File: config.mk
export PLATFORM = ihp-sg13g2
export DESIGN_NAME = pipe_hazard_unit
export DESIGN_NICKNAME = d
export VERILOG_FILES = /design/src/rtl/pipe_pkg.sv /design/src/rtl/hazard_match.sv /design/src/rtl/pipe_hazard_unit.sv
export SDC_FILE = /design/constraint.sdc
export NUM_CORES = 1
export LEC_CHECK = 0
export CELL_PAD_IN_SITES_DETAIL_PLACEMENT = 1
export CELL_PAD_IN_SITES_GLOBAL_PLACEMENT = 1
export CORE_MARGIN = 17
export CORE_UTILIZATION = 42
export DETAILED_ROUTE_END_ITERATION = 12
export DONT_BUFFER_PORTS = 1
export PLACE_DENSITY = 0.76
export SYNTH_ARGS = -nofsm -noshare
export SYNTH_HDL_FRONTEND = slang
export SYNTH_SLANG_ARGS = --single-unit
File: constraint.sdc
create_clock -name clk -period 1.8 [get_ports clk]
set_clock_uncertainty 0.1 [all_clocks]
set_input_delay 0.54 -clock clk [delete_from_list [all_inputs] [get_ports clk]]
set_output_delay 0.54 -clock clk [all_outputs]
set_load 0.02 [all_outputs]
File: src/rtl/pipe_pkg.sv
// pipe_pkg: shared FSM states and forward-select encodings for pipe_hazard_unit
package pipe_pkg;
  typedef enum logic [1:0] {RUN, MEM_WAIT, HALTED} state_e;
  localparam logic [1:0] FWD_RF  = 2'b00;
  localparam logic [1:0] FWD_WB  = 2'b01;
  localparam logic [1:0] FWD_MEM = 2'b10;
endpackage

File: src/rtl/hazard_match.sv
// hazard_match: one source/producer register-address compare, optional hardwired-zero register
module hazard_match #(
  parameter int REG_AW   = 4,
  parameter bit ZERO_REG = 1
) (
  input  logic [REG_AW-1:0] src,
  input  logic              src_used,
  input  logic [REG_AW-1:0] dst,
  input  logic              dst_we,
  output logic              hit
);
  assign hit = src_used && dst_we && src == dst && !(ZERO_REG && dst == '0);
endmodule

File: src/rtl/pipe_hazard_unit.sv
// pipe_hazard_unit: pipeline stall/flush/forward control with data-memory wait and halt.
// Define PIPE_HAZARD_FWD_EN for operand forwarding; otherwise EX/MEM producers interlock.
module pipe_hazard_unit import pipe_pkg::*; #(
  parameter int REG_AW   = 4,
  parameter int CNT_W    = 16,
  parameter bit ZERO_REG = 1
) (
  input  logic              clk,
  input  logic              rst_n,
  input  logic [REG_AW-1:0] id_rs,
  input  logic [REG_AW-1:0] id_rt,
  input  logic              id_rs_used,
  input  logic              id_rt_used,
  input  logic [REG_AW-1:0] ex_rd,
  input  logic              ex_regwrite,
  input  logic              ex_memread,
  input  logic [REG_AW-1:0] mem_rd,
  input  logic              mem_regwrite,
  input  logic              mem_memop,
  input  logic [REG_AW-1:0] wb_rd,
  input  logic              wb_regwrite,
  input  logic              branch_taken,
  input  logic              halt_in,
  input  logic              dm_ack,
  output logic              pc_wr,
  output logic              if_id_wr,
  output logic              id_ex_wr,
  output logic              ex_mem_wr,
  output logic              mem_wb_wr,
  output logic              if_id_clr,
  output logic              id_ex_clr,
  output logic              ex_mem_clr,
  output logic              mem_wb_clr,
  output logic [1:0]        fwd_a,
  output logic [1:0]        fwd_b,
  output logic              dm_req,
  output logic              halted,
  output logic [CNT_W-1:0]  stall_cnt
);
  state_e state_q, state_d;
  logic branch_q, branch_d;
  logic [CNT_W-1:0] stall_cnt_q, stall_cnt_d;
  logic [1:0][REG_AW-1:0] src;
  logic [2:0][REG_AW-1:0] dst;
  logic [1:0] src_used;
  logic [2:0] dst_we;
  logic [1:0][2:0] hit;
  logic hz, wait_c, flush, stall, adv;
  logic [1:0] fa, fb;

  assign src      = {id_rt, id_rs};
  assign src_used = {id_rt_used, id_rs_used};
  assign dst      = {wb_rd, mem_rd, ex_rd};
  assign dst_we   = {wb_regwrite, mem_regwrite, ex_regwrite};

  // hit[s][p]: s = rs/rt, p = EX, MEM, WB producer
  for (genvar s = 0; s < 2; s++) begin : g_s
    for (genvar p = 0; p < 3; p++) begin : g_p
      hazard_match #(.REG_AW(REG_AW), .ZERO_REG(ZERO_REG)) u_match (
        .src(src[s]), .src_used(src_used[s]), .dst(dst[p]), .dst_we(dst_we[p]), .hit(hit[s][p])
      );
    end
  end

`ifdef PIPE_HAZARD_FWD_EN
  assign hz = ex_memread && (hit[0][0] || hit[1][0]);
  assign fa = hit[0][1] ? FWD_MEM : hit[0][2] ? FWD_WB : FWD_RF;
  assign fb = hit[1][1] ? FWD_MEM : hit[1][2] ? FWD_WB : FWD_RF;
`else
  // register file writes through, so a WB producer needs neither stall nor forward
  logic unused_wb;
  assign unused_wb = ex_memread ^ hit[0][2] ^ hit[1][2];
  assign hz = hit[0][0] || hit[1][0] || hit[0][1] || hit[1][1];
  assign fa = FWD_RF;
  assign fb = FWD_RF;
`endif

  always_comb begin
    wait_c = state_q == MEM_WAIT ? !dm_ack : state_q == RUN && mem_memop && !dm_ack;
    adv = state_q != HALTED && !wait_c;
    flush = adv && (branch_taken || branch_q);
    stall = state_q == RUN && !wait_c && !flush && hz;
    state_d = halt_in || state_q == HALTED ? HALTED : wait_c ? MEM_WAIT : RUN;
    branch_d = wait_c && (branch_q || branch_taken);
    stall_cnt_d = (wait_c || stall) && stall_cnt_q != '1 ? stall_cnt_q + CNT_W'(1) : stall_cnt_q;
    pc_wr = !rst_n || (adv && !stall);
    if_id_wr = pc_wr;
    id_ex_wr = !rst_n || adv;
    ex_mem_wr = id_ex_wr;
    mem_wb_wr = id_ex_wr;
    if_id_clr = rst_n && flush;
    id_ex_clr = rst_n && (flush || stall);
    ex_mem_clr = if_id_clr;
    mem_wb_clr = 1'b0;
    dm_req = rst_n && (state_q == MEM_WAIT || (state_q == RUN && mem_memop));
    halted = state_q == HALTED;
    fwd_a = rst_n ? fa : FWD_RF;
    fwd_b = rst_n ? fb : FWD_RF;
  end

  always_ff @(posedge clk or negedge rst_n)
    if (!rst_n) begin
      state_q <= RUN;
      branch_q <= 1'b0;
      stall_cnt_q <= '0;
    end else begin
      state_q <= state_d;
      branch_q <= branch_d;
      stall_cnt_q <= stall_cnt_d;
    end

  assign stall_cnt = stall_cnt_q;
endmodule

File: ihp-sg13g2_excerpts/config.mk
# From ihp-sg13g2/config.mk (excerpt)
# The design's config.mk overrides what is set with ?=.
export DONT_USE_CELLS += \
sg13g2_lgcp_1 \
sg13g2_sighold \
sg13g2_slgcp_1 \
sg13g2_dfrbp_2
export CORE_MARGIN ?= 17.5
export PLACE_DENSITY ?= 0.65
export MIN_ROUTING_LAYER    ?= Metal2
export MAX_ROUTING_LAYER    ?= Metal5
File: ihp-sg13g2_excerpts/tech.lef
# From ihp-sg13g2/lef/sg13g2_tech.lef (excerpt)
LAYER Metal1
  TYPE ROUTING ;
  DIRECTION HORIZONTAL ;
  PITCH 0.42 ;
  WIDTH 0.16 ;
END Metal1
LAYER Metal2
  TYPE ROUTING ;
  DIRECTION VERTICAL ;
  PITCH 0.48 ;
  WIDTH 0.20 ;
END Metal2
LAYER Metal3
  TYPE ROUTING ;
  DIRECTION HORIZONTAL ;
  PITCH 0.42 ;
  WIDTH 0.20 ;
END Metal3
LAYER Metal4
  TYPE ROUTING ;
  DIRECTION VERTICAL ;
  PITCH 0.48 ;
  WIDTH 0.20 ;
END Metal4
LAYER Metal5
  TYPE ROUTING ;
  DIRECTION HORIZONTAL ;
  PITCH 0.42 ;
  WIDTH 0.20 ;
END Metal5
# From ihp-sg13g2/lef/sg13g2_stdcell.lef (excerpt)
SITE CoreSite
  CLASS CORE ;
  SIZE 0.48 BY 3.78 ;
END CoreSite
File: ihp-sg13g2_excerpts/setRC.tcl
# From ihp-sg13g2/setRC.tcl (excerpt)
# kohm/um and pF/um, for estimates until the routed wires are extracted.
set_layer_rc -layer Metal2 -resistance 2.53519E-03 -capacitance 1.69121E-04
set_layer_rc -layer Metal3 -resistance 1.54329E-03 -capacitance 1.82832E-04
set_layer_rc -layer Metal4 -resistance 6.31424E-04 -capacitance 1.66454E-04
set_layer_rc -layer Metal5 -resistance 6.84051E-04 -capacitance 8.57431E-05
set_wire_rc -signal -resistance 2.07259E-03 -capacitance 1.73072E-04
set_wire_rc -clock -resistance 2.48603E-03 -capacitance 1.44812E-04
File: ihp-sg13g2_excerpts/cells.lib
/* Parts of the Liberty data used for synthesis and timing (excerpt, values as in the source).
   Cells: for some kinds of gate, the type with the most instances after synthesis of run 1. It also
   covers part of the worst setup path after synthesis of run 1. Delay tables are given for some
   arcs of that path. Of an arc's conditions, only those that set its delay on the path are kept.
   Everything else is left out. */
/* ihp-sg13g2/lib/sg13g2_stdcell_typ_1p20V_25C.lib */
library (sg13g2_stdcell_typ_1p20V_25C) {
  delay_model : table_lookup;
  capacitive_load_unit (1,pf);
  leakage_power_unit : "1pW";
  time_unit : "1ns";
  voltage_unit : "1V";
  nom_temperature : 25;
  nom_voltage : 1.2;
  operating_conditions (sg13g2_stdcell_typ_1p20V_25C) {
    process : 1;
    temperature : 25;
    voltage : 1.2;
  }
  lu_table_template (TIMING_DELAY_7x7ds1) {
    variable_1 : input_net_transition;
    variable_2 : total_output_net_capacitance;
  }
  cell (sg13g2_a22oi_1) {
    area : 10.8486;
    pin (Y) {
      direction : "output";
      function : "!((A1*A2)+(B1*B2))";
      timing () {
        related_pin : "A2";
        timing_sense : negative_unate;
        timing_type : combinational;
        when : "(A1 * B1)";
        cell_fall (TIMING_DELAY_7x7ds1) {
          index_1 ("0.0186, 0.0966, 0.174, 0.3294, 0.6408, 1.263, 2.5074");
          index_2 ("0.001, 0.0234, 0.039, 0.0648, 0.108, 0.18, 0.3");
          values ( \
            "0.0483823, 0.143352, 0.207556, 0.313234, 0.489833, 0.783476, 1.27286", \
            "0.0785711, 0.180684, 0.24529, 0.35105, 0.527692, 0.821877, 1.31111", \
            "0.0991092, 0.213344, 0.280313, 0.387183, 0.563914, 0.857796, 1.34772", \
            "0.128457, 0.267354, 0.341973, 0.455268, 0.635353, 0.929886, 1.41931", \
            "0.169431, 0.35269, 0.443231, 0.572798, 0.768603, 1.07312, 1.56514", \
            "0.22376, 0.479604, 0.596449, 0.759849, 0.99071, 1.33081, 1.84813", \
            "0.296955, 0.653392, 0.818748, 1.03711, 1.3335, 1.7479, 2.33821" \
          );
        }
      }
    }
    pin (A1) {
      direction : "input";
      capacitance : 0.00310361;
    }
    pin (A2) {
      direction : "input";
      capacitance : 0.00309569;
    }
    pin (B1) {
      direction : "input";
      capacitance : 0.00303787;
    }
    pin (B2) {
      direction : "input";
      capacitance : 0.00301539;
    }
  }
  cell (sg13g2_dfrbpq_1) {
    area : 48.9888;
    cell_leakage_power : 510.516;
    pin (Q) {
      direction : "output";
      function : "IQ";
    }
    pin (CLK) {
      direction : "input";
      capacitance : 0.00276968;
    }
    pin (D) {
      direction : "input";
      capacitance : 0.00141962;
    }
    pin (RESET_B) {
      direction : "input";
      capacitance : 0.00508666;
    }
    ff (IQ,IQN) {
      clear : "RESET_B'";
      clocked_on : "CLK";
      next_state : "D";
    }
  }
  cell (sg13g2_nor4_1) {
    area : 10.8864;
    pin (Y) {
      direction : "output";
      function : "!(A+B+C+D)";
      timing () {
        related_pin : "D";
        timing_sense : negative_unate;
        timing_type : combinational;
        cell_rise (TIMING_DELAY_7x7ds1) {
          index_1 ("0.0186, 0.0966, 0.174, 0.3294, 0.6408, 1.263, 2.5074");
          index_2 ("0.001, 0.0234, 0.039, 0.0648, 0.108, 0.18, 0.3");
          values ( \
            "0.0712824, 0.340684, 0.524092, 0.827121, 1.33399, 2.17858, 3.58569", \
            "0.0957404, 0.36616, 0.550425, 0.854404, 1.36177, 2.2068, 3.61504", \
            "0.114737, 0.393262, 0.577371, 0.881373, 1.38924, 2.23396, 3.64324", \
            "0.142229, 0.450934, 0.636209, 0.939482, 1.44672, 2.29249, 3.70033", \
            "0.181979, 0.553765, 0.752806, 1.06226, 1.56895, 2.41377, 3.82111", \
            "0.239627, 0.705366, 0.941185, 1.28362, 1.81035, 2.65385, 4.05714", \
            "0.326447, 0.919395, 1.21411, 1.62979, 2.23262, 3.13332, 4.55137" \
          );
        }
      }
    }
    pin (A) {
      direction : "input";
      capacitance : 0.00298675;
    }
    pin (B) {
      direction : "input";
      capacitance : 0.003003;
    }
    pin (C) {
      direction : "input";
      capacitance : 0.00297233;
    }
    pin (D) {
      direction : "input";
      capacitance : 0.00283259;
    }
  }
  cell (sg13g2_o21ai_1) {
    area : 9.072;
    cell_leakage_power : 126.64;
    pin (Y) {
      direction : "output";
      function : "!((A1+A2)*B1)";
    }
    pin (A1) {
      direction : "input";
      capacitance : 0.00337155;
    }
    pin (A2) {
      direction : "input";
      capacitance : 0.0033406;
    }
    pin (B1) {
      direction : "input";
      capacitance : 0.00320963;
    }
  }
  cell (sg13g2_xor2_1) {
    area : 14.5152;
    cell_leakage_power : 184.817;
    pin (X) {
      direction : "output";
      function : "(A^B)";
    }
    pin (A) {
      direction : "input";
      capacitance : 0.00574527;
    }
    pin (B) {
      direction : "input";
      capacitance : 0.00513561;
    }
  }
}
The excerpt's cells in the synthesized netlist of run 1:

Cells by type
* xor2_1: count 24, area of all instances 348.4 um^2
* dfrbpq_1: count 19, area of all instances 930.8 um^2
* o21ai_1: count 10, area of all instances 90.7 um^2
* nor4_1: count 5, area of all instances 54.4 um^2
* a22oi_1: count 2, area of all instances 21.7 um^2
* types not in the excerpt (25): count 85, area of all instances 845.5 um^2
* total: count 145, area of all instances 2291.5 um^2

Cell delays on the worst setup path before layout of run 1:

No wires, ideal clock.

* path kind: in2out
* input arrival: 0.5400 ns

Arcs
* xor2_1: timing arc A -> X, transitions fall -> fall, input transition 0.0000 ns, fanout 1, output load 0.0027 pF, cell delay 0.0855 ns, arrival at the output 0.6255 ns
* nor4_1: timing arc D -> Y, transitions fall -> rise, input transition 0.0353 ns, fanout 1, output load 0.0032 pF, cell delay 0.1024 ns, arrival at the output 0.7279 ns
* a22oi_1: timing arc A2 -> Y, transitions rise -> fall, input transition 0.1169 ns, fanout 3, output load 0.0116 pF, cell delay 0.1338 ns, arrival at the output 0.8617 ns
* a21oi_2: timing arc A2 -> Y, transitions fall -> rise, input transition 0.1049 ns, fanout 7, output load 0.0243 pF, cell delay 0.1522 ns, arrival at the output 1.0139 ns
* nand3_1: timing arc C -> Y, transitions rise -> fall, input transition 0.1296 ns, fanout 2, output load 0.0056 pF, cell delay 0.1199 ns, arrival at the output 1.1338 ns
* and2_1: timing arc B -> X, transitions fall -> fall, input transition 0.0779 ns, fanout 2, output load 0.0222 pF, cell delay 0.1432 ns, arrival at the output 1.2770 ns
* buf_1: timing arc A -> X, transitions fall -> fall, input transition 0.0791 ns, fanout 1, output load 0.0200 pF, cell delay 0.1259 ns, arrival at the output 1.4029 ns

* arrival time: 1.4029 ns
* data required time: 1.1600 ns
* setup slack: -0.2429 ns

==> run summary, run 1 <==
failing checks = negative setup slack
1st-iter DRT viols = 60
crit path cell chain = nor4_2 > nor4_2 > a22oi_1 > a21oi_2 > nand3_1 > and2_2
CP Capture Type = output port
Yosys cell types = 30
DRT Wirelength = 5.046 mm
final critical-path setup slack = -0.1408 ns
multi-input logic area = 1276 µm²
top_reg_cell synth = dfrbpq_1
Die H = 107.9 µm
CTS root buf = buf_4
critical path's slowest cell = nor4_2
Tmin final = 1.941 ns
full die area = 11,630 µm²
Worst R2R Start = stall_cnt[1]
IO Pins = 63
Synth area leader = dfrbpq_1
die width = 107.9 µm
LEAKAGE = 166.1 nW
max-fanout violation count = 0
Total GRT Usage = 6.339%
area share of and/or/nand/nor cells after synthesis = 24.55%
Post-Syn Area = 2292 µm²
CTS sink cnt = 19
sequential element share of the synthesized area = 40.62%
kind of critical path = in2out
share of layout cells above drive strength 1 = 12.50%
Final period util = 107.8%
max cap viols = 0
Synth Register Bits = 19
xor/xnor cell area share of the yosys netlist = 16.47%
first-pass GRT wire length = 7.876 mm
CTS tree = done
Synth Area per Inst = 15.80 µm²
Layout Nets = 193
Antenna Nets Post-Route = 0
min-delay worst type = reg2reg
DR WL/cell = 31.54 µm
cell repeated most along the worst path = nor4_2
Metal2 Routed Length = 3.010 mm
largest family of logic cells by synthesized area = simple AND/OR/NAND/NOR gates
CP Launch Point = ex_rd[3]
core box area = 5274 µm²
RSZ-0062 raised after global routing = yes
mux cell area share after synthesis = 2.375%
vias = 1,048
Syn Inst Count = 145
total gr overflow = 0
row cnt = 19
Final Hold Vio Count = 0
hold path startpoint = stall_cnt[7]
count leader, synth = xor2_1
vias per inst = 6.550
Worst-path clk slew = 0.04 ns
Syn. warnings = 1
total clock buffers created by CTS = 5
max frequency = 515.2 MHz
slew margin rel. = 87.37%
Metal4 Wirelength = 60 µm
Post-CTS Hold Buffers = 0
# DRC = 0
CP Data Required Time = 1.16 ns
max-slew violation count = 0
Least-Margin Pin Slew = 0.3167 ns
critical path buffer and inverter count = 0
CTS HTree Levels = 2
fillers = 372
n_diodes = 0
vias in the first global route = 1,144
crit-path max FO = 3
Clock Path Buffers = 2
starting density of the core = 43.45%
CP delay by family, top = simple AND/OR/NAND/NOR gates
Startpoint Class = input pin
# setup viols final = 3
drt pass-1 iters = 4
CP peak stage delay = 0.19 ns
Compound-Gate Fraction of Synth Area = 9.815%
pin count of the biggest net entering global routing = 24
Area growth, synth to finish = 9.105%
Tapcells = 0
WL Metal3 = 1.974 mm
Critical Path AT = 1.30 ns
Final Core Density = 47.40%
status = finished, violations left
antenna violations before repair = 0
Power Dens Cells = 332.0 nW/µm²
top cell type's share of synthesized area = 40.62%
Placer Congestion = 0.5117
port bufs = 0
register area = 930.8 µm²
Clk Latency, worst-skew pair = 0.19 ns
Peak VDD IR = 0.001631 V
pre-CTS WS = -0.1656 ns
top cells by area, synth = dfrbpq_1 (41%), xor2_1 (15%), o21ai_1 (4.0%)
DP HPWL = 4.006 mm
Synth top cells by count = xor2_1 (24), dfrbpq_1 (19), inv_1 (10), o21ai_1 (10), buf_1 (9)
==> worst paths after layout <==
kind	cells after the start	slack (ns)	to
min in group asynchronous	0	0.35	stall_cnt[8]
max in group asynchronous	0	1.22	state_q[0]
worst max-delay path	6	-0.14	pc_wr
worst min register to register	1	0.25	stall_cnt[7]
worst max register to register	6	0.32	stall_cnt[10]
worst min-delay path	1	0.25	stall_cnt[7]
==> kinds of logic (layout without fill, tap and decap cells) <==
group                     count (synthesis)  after routing
xor gates and xnor gates                 26             26
DFF                                      19             19
other                                     1              5
AOI/OAI and AO/OA                        23             23
and+or+nand+nor                          53             53
muxes                                     3              3
buffers and inverters                    20             31
==> repair_timing <==
| action | in CTS | in global routing |
|---|---|---|
| resized for setup | 5 | 2 |
| setup buffers | 13 | 2 |
| pin swaps | 3 | 7 |
| setup endpoints to repair | 3 | 14 |
==> flip-flops by register name (all words and copies together) (netlist names) <==
name / count
stall_cnt: 16
branch_q: 1
state_q: 2
==> placed cells by master, fill, tap and decap left out, drive strengths merged, types with 3 or more instances in the layout <==
cell type  synthesis  routed
o21ai             10      10
xor2              24      24
and3               5       5
inv               10      11
a21oi              9       9
nand3              3       3
tielo              1       5
nor4               7       7
nor3               6       6
nand2              9       9
and4               6       6
buf               10      20
nor2               6       6
dfrbpq            19      19
mux2               3       3
==> cell type report <==
cell class / instances / share of cell area, %
Clock inverter: 1 / 0.2177
Sequential cell: 19 / 37.23
Timing Repair Buffer: 15 / 5.007
Tie cell: 5 / 1.451
Multi-Input combinational cell: 105 / 51.02
Inverter: 10 / 2.177
Clock buffer: 5 / 2.903
==> power by group <==
group / internal, W / total (W) / switching [W]
registers: 0.000568 / 0.000580 / 0.0000123
clock network: 0.000104 / 0.000198 / 0.0000940
logic: 0.0000240 / 0.0000522 / 0.0000283
==> metrics by stage <==
stage,area [µm²],cells,setup TNS [ns],power (W),hold slack (ns)
after floorplan,2342,149,-0.4481,0.0006266,0.2093
after global placement,2328,148,-0.3095,0.0006294,0.2419
after detailed placement,2328,148,-0.4775,0.0006332,0.2497
after CTS,2535,167,-0.3675,0.0008376,0.2638
after global routing,2500,160,-0.6469,0.0008615,0.2818
final,2500,160,-0.3883,0.0008301,0.2538
==> worst reg2reg max path, stage delays in order (launching register included) <==
cell and delay (ns):
dfrbpq_1 0.31, and4_1 0.26, and2_1 0.18, and3_1 0.17
and3_1 0.13, a21o_1 0.11, xor2_1 0.10
==> routing by layer <==
layer / global-route usage, % / share of wire [%]
Metal5: 0 / 0
Metal3: 8.471 / 39
Metal4: 0 / 1.2
Metal2: 18.11 / 60
Note: power is estimated with default switching activity, not from simulation.
==> run 2, diff against run 1 <==
BUFFER_PORTS_ARGS = -buffer_cell sg13g2_buf_2   (was not set)
CORE_UTILIZATION = 33   (was 42)
DONT_BUFFER_PORTS = not set   (was 1)
PLACE_DENSITY = 0.77   (was 0.76)
==> run summary, run 2 (synthesized netlist as in run 1, its figures left out) <==
status = finished, violations left (unchanged)
failing checks = negative setup slack (unchanged)
vias = 1,239 (was 1,048)
share of layout cells above drive strength 1 = 39.15% (was 12.50%)
max frequency = 463.2 MHz (was 515.2 MHz)
row cnt = 21 (was 19)
vias per inst = 5.844 (was 6.550)
max reg flops = 16 (unchanged)
Worst R2R Start = stall_cnt[9] (was stall_cnt[1])
CP peak stage delay = 0.24 ns (was 0.19 ns)
pin count of the biggest net entering global routing = 9 (was 24)
worst r2r dst = stall_cnt[10] (unchanged)
DR WL/cell = 30.46 µm (was 31.54 µm)
Cells after DPL = 201 (was 148)
# setup viols final = 7 (was 3)
IO Pins = 63 (unchanged)
CP Data Required Time = 1.16 ns (about the same)
vias in the first global route = 1,404 (was 1,144)
# DRC = 0 (unchanged)
WHS = 0.1934 ns (was 0.2538 ns)
Final period util = 119.9% (was 107.8%)
Worst R2R Path Depth = 6 (unchanged)
Hold EP = stall_cnt[7] (unchanged)
CTS HTree Levels = 2 (unchanged)
critical path buffer and inverter count = 3 (was 0)
first-pass GRT wire length = 10.59 mm (was 7.876 mm)
CTS tree = done (unchanged)
Critical Path AT = 1.52 ns (was 1.30 ns)
Clock Path Buffers = 2 (unchanged)
Least-Margin Pin Slew = 0.2734 ns (was 0.3167 ns)
Peak VDD IR = 0.001504 V (was 0.001631 V)
RSZ-0062 raised after global routing = yes (unchanged)
Placer Congestion = 0.5203 (was 0.5117)
Clk Latency, worst-skew pair = 0.19 ns (about the same)
antenna violations before repair = 0 (unchanged)
max cap viols = 0 (unchanged)
total power = 0.0008996 W (was 0.0008301 W)
n_diodes = 0 (unchanged)
die width = 117.3 µm (was 107.9 µm)
crit path cell chain = buf_16 > nor4_2 > nor4_2 > a22oi_1 > buf_1 > a21oi_2 > nand3_1 > and2_2 > buf_2 (was nor4_2 > nor4_2 > a22oi_1 > a21oi_2 > nand3_1 > and2_2)
port bufs = 51 (was 0)
hold path cells = 1 (unchanged)
final critical-path setup slack = -0.3588 ns (was -0.1408 ns)
total gr overflow = 0 (unchanged)
Final Hold Vio Count = 0 (unchanged)
drt pass-1 iters = 4 (unchanged)
FF-to-FF setup slack = 0.34 ns (was 0.32 ns)
DP HPWL = 4.538 mm (was 4.006 mm)
Layout Nets = 245 (was 193)
Area growth, synth to finish = 41.09% (was 9.105%)
commonest non-fill, non-tap cells in the layout = buf_2 (44), xor2_1 (24), dfrbpq_1 (19), buf_1 (13) (was xor2_1 (24), dfrbpq_1 (19), buf_1 (14), inv_1 (11), o21ai_1 (10))
slew margin rel. = 89.10% (was 87.37%)
CTS sink cnt = 19 (unchanged)
Setup TNS Final = -1.035 ns (was -0.3883 ns)
CP Capture Type = output port (unchanged)
DRT Wirelength = 6.458 mm (was 5.046 mm)
hold path startpoint = stall_cnt[7] (unchanged)
kind of critical path = in2out (unchanged)
CP delay by family, top = simple AND/OR/NAND/NOR gates (unchanged)
starting density of the core = 34.76% (was 43.45%)
Power Dens Cells = 278.2 nW/µm² (was 332.0 nW/µm²)
max-fanout violation count = 0 (unchanged)
Final Core Density = 49.05% (was 47.40%)
core box area = 6592 µm² (was 5274 µm²)
min-delay worst type = reg2reg (unchanged)
Final Non-Filler Cells = 212 (was 160)
crit-path max FO = 3 (unchanged)
most common cell after layout, fill and taps aside = buf_2 (was xor2_1)
CTS root buf = buf_4 (unchanged)
critical path's slowest cell = nor4_2 (unchanged)
total clock buffers created by CTS = 5 (unchanged)
max-slew violation count = 0 (unchanged)
LEAKAGE = 208.2 nW (was 166.1 nW)
cell repeated most along the worst path = nor4_2 (unchanged)
Tmin final = 2.159 ns (was 1.941 ns)
full die area = 13,770 µm² (was 11,630 µm²)
Antenna Nets Post-Route = 0 (unchanged)
Die H = 117.3 µm (was 107.9 µm)
1st-iter DRT viols = 63 (was 60)
Tapcells = 0 (unchanged)
Worst-path clk slew = 0.04 ns (about the same)
Total GRT Usage = 7.086% (was 6.339%)
Startpoint Class = input pin (unchanged)
## run 2: where the power goes
group	switching (W)	total, W	internal [W]
Sequential	0.00000687	0.000574	0.000567
Clock	0.0000964	0.000200	0.000104
Combinational	0.0000623	0.000125	0.0000626
Total	0.000166	0.000900	0.000734
## run 2: layer usage
layer   GRT usage, %  vias to the layer above  wire length, µm
Metal5             0                        -                0
Metal4         1.064                        0              291
Metal3         7.974                       34             2157
Metal2         21.21                      562             4009
Metal1             -                      643                -
## run 2: worst max path at each step
stage	from	end	slack [ns]	cells past startpoint
global placement	mem_rd[2]	pc_wr	-0.26	8
finish	ex_rd[1]	if_id_wr	-0.36	9
detailed placement	ex_rd[1]	if_id_wr	-0.29	8
floorplan	ex_rd[0]	pc_wr	-0.20	7
global route	ex_rd[1]	pc_wr	-0.43	9
CTS	ex_rd[2]	if_id_wr	-0.23	8
## run 2: through the flow
step	setup slack, ns	area (µm²)
4_1_cts	-0.2312	3268
2_1_floorplan	-0.1991	2342
6_report	-0.3588	3233
3_5_place_dp	-0.2866	2789
5_1_grt	-0.4292	3233
3_3_place_gp	-0.2628	2789
## run 2: timing repair
item / in CTS / in global routing
setup endpoints to repair: 3 / 24
hold buffers: 0 / 0
pin swaps: 5 / 15
resized for setup: 20 / 14
setup buffers: 23 / 6
## run 2: final cells by class
class                      instances  area (µm²)
clock inverter                     1       5.443
multi-input combinational        105        1337
sequential                        19       930.8
tie                                5       36.29
inverter                          10       56.25
clock buffer                       5       72.58
timing repair buffer              67       794.7
fill                             469        3358
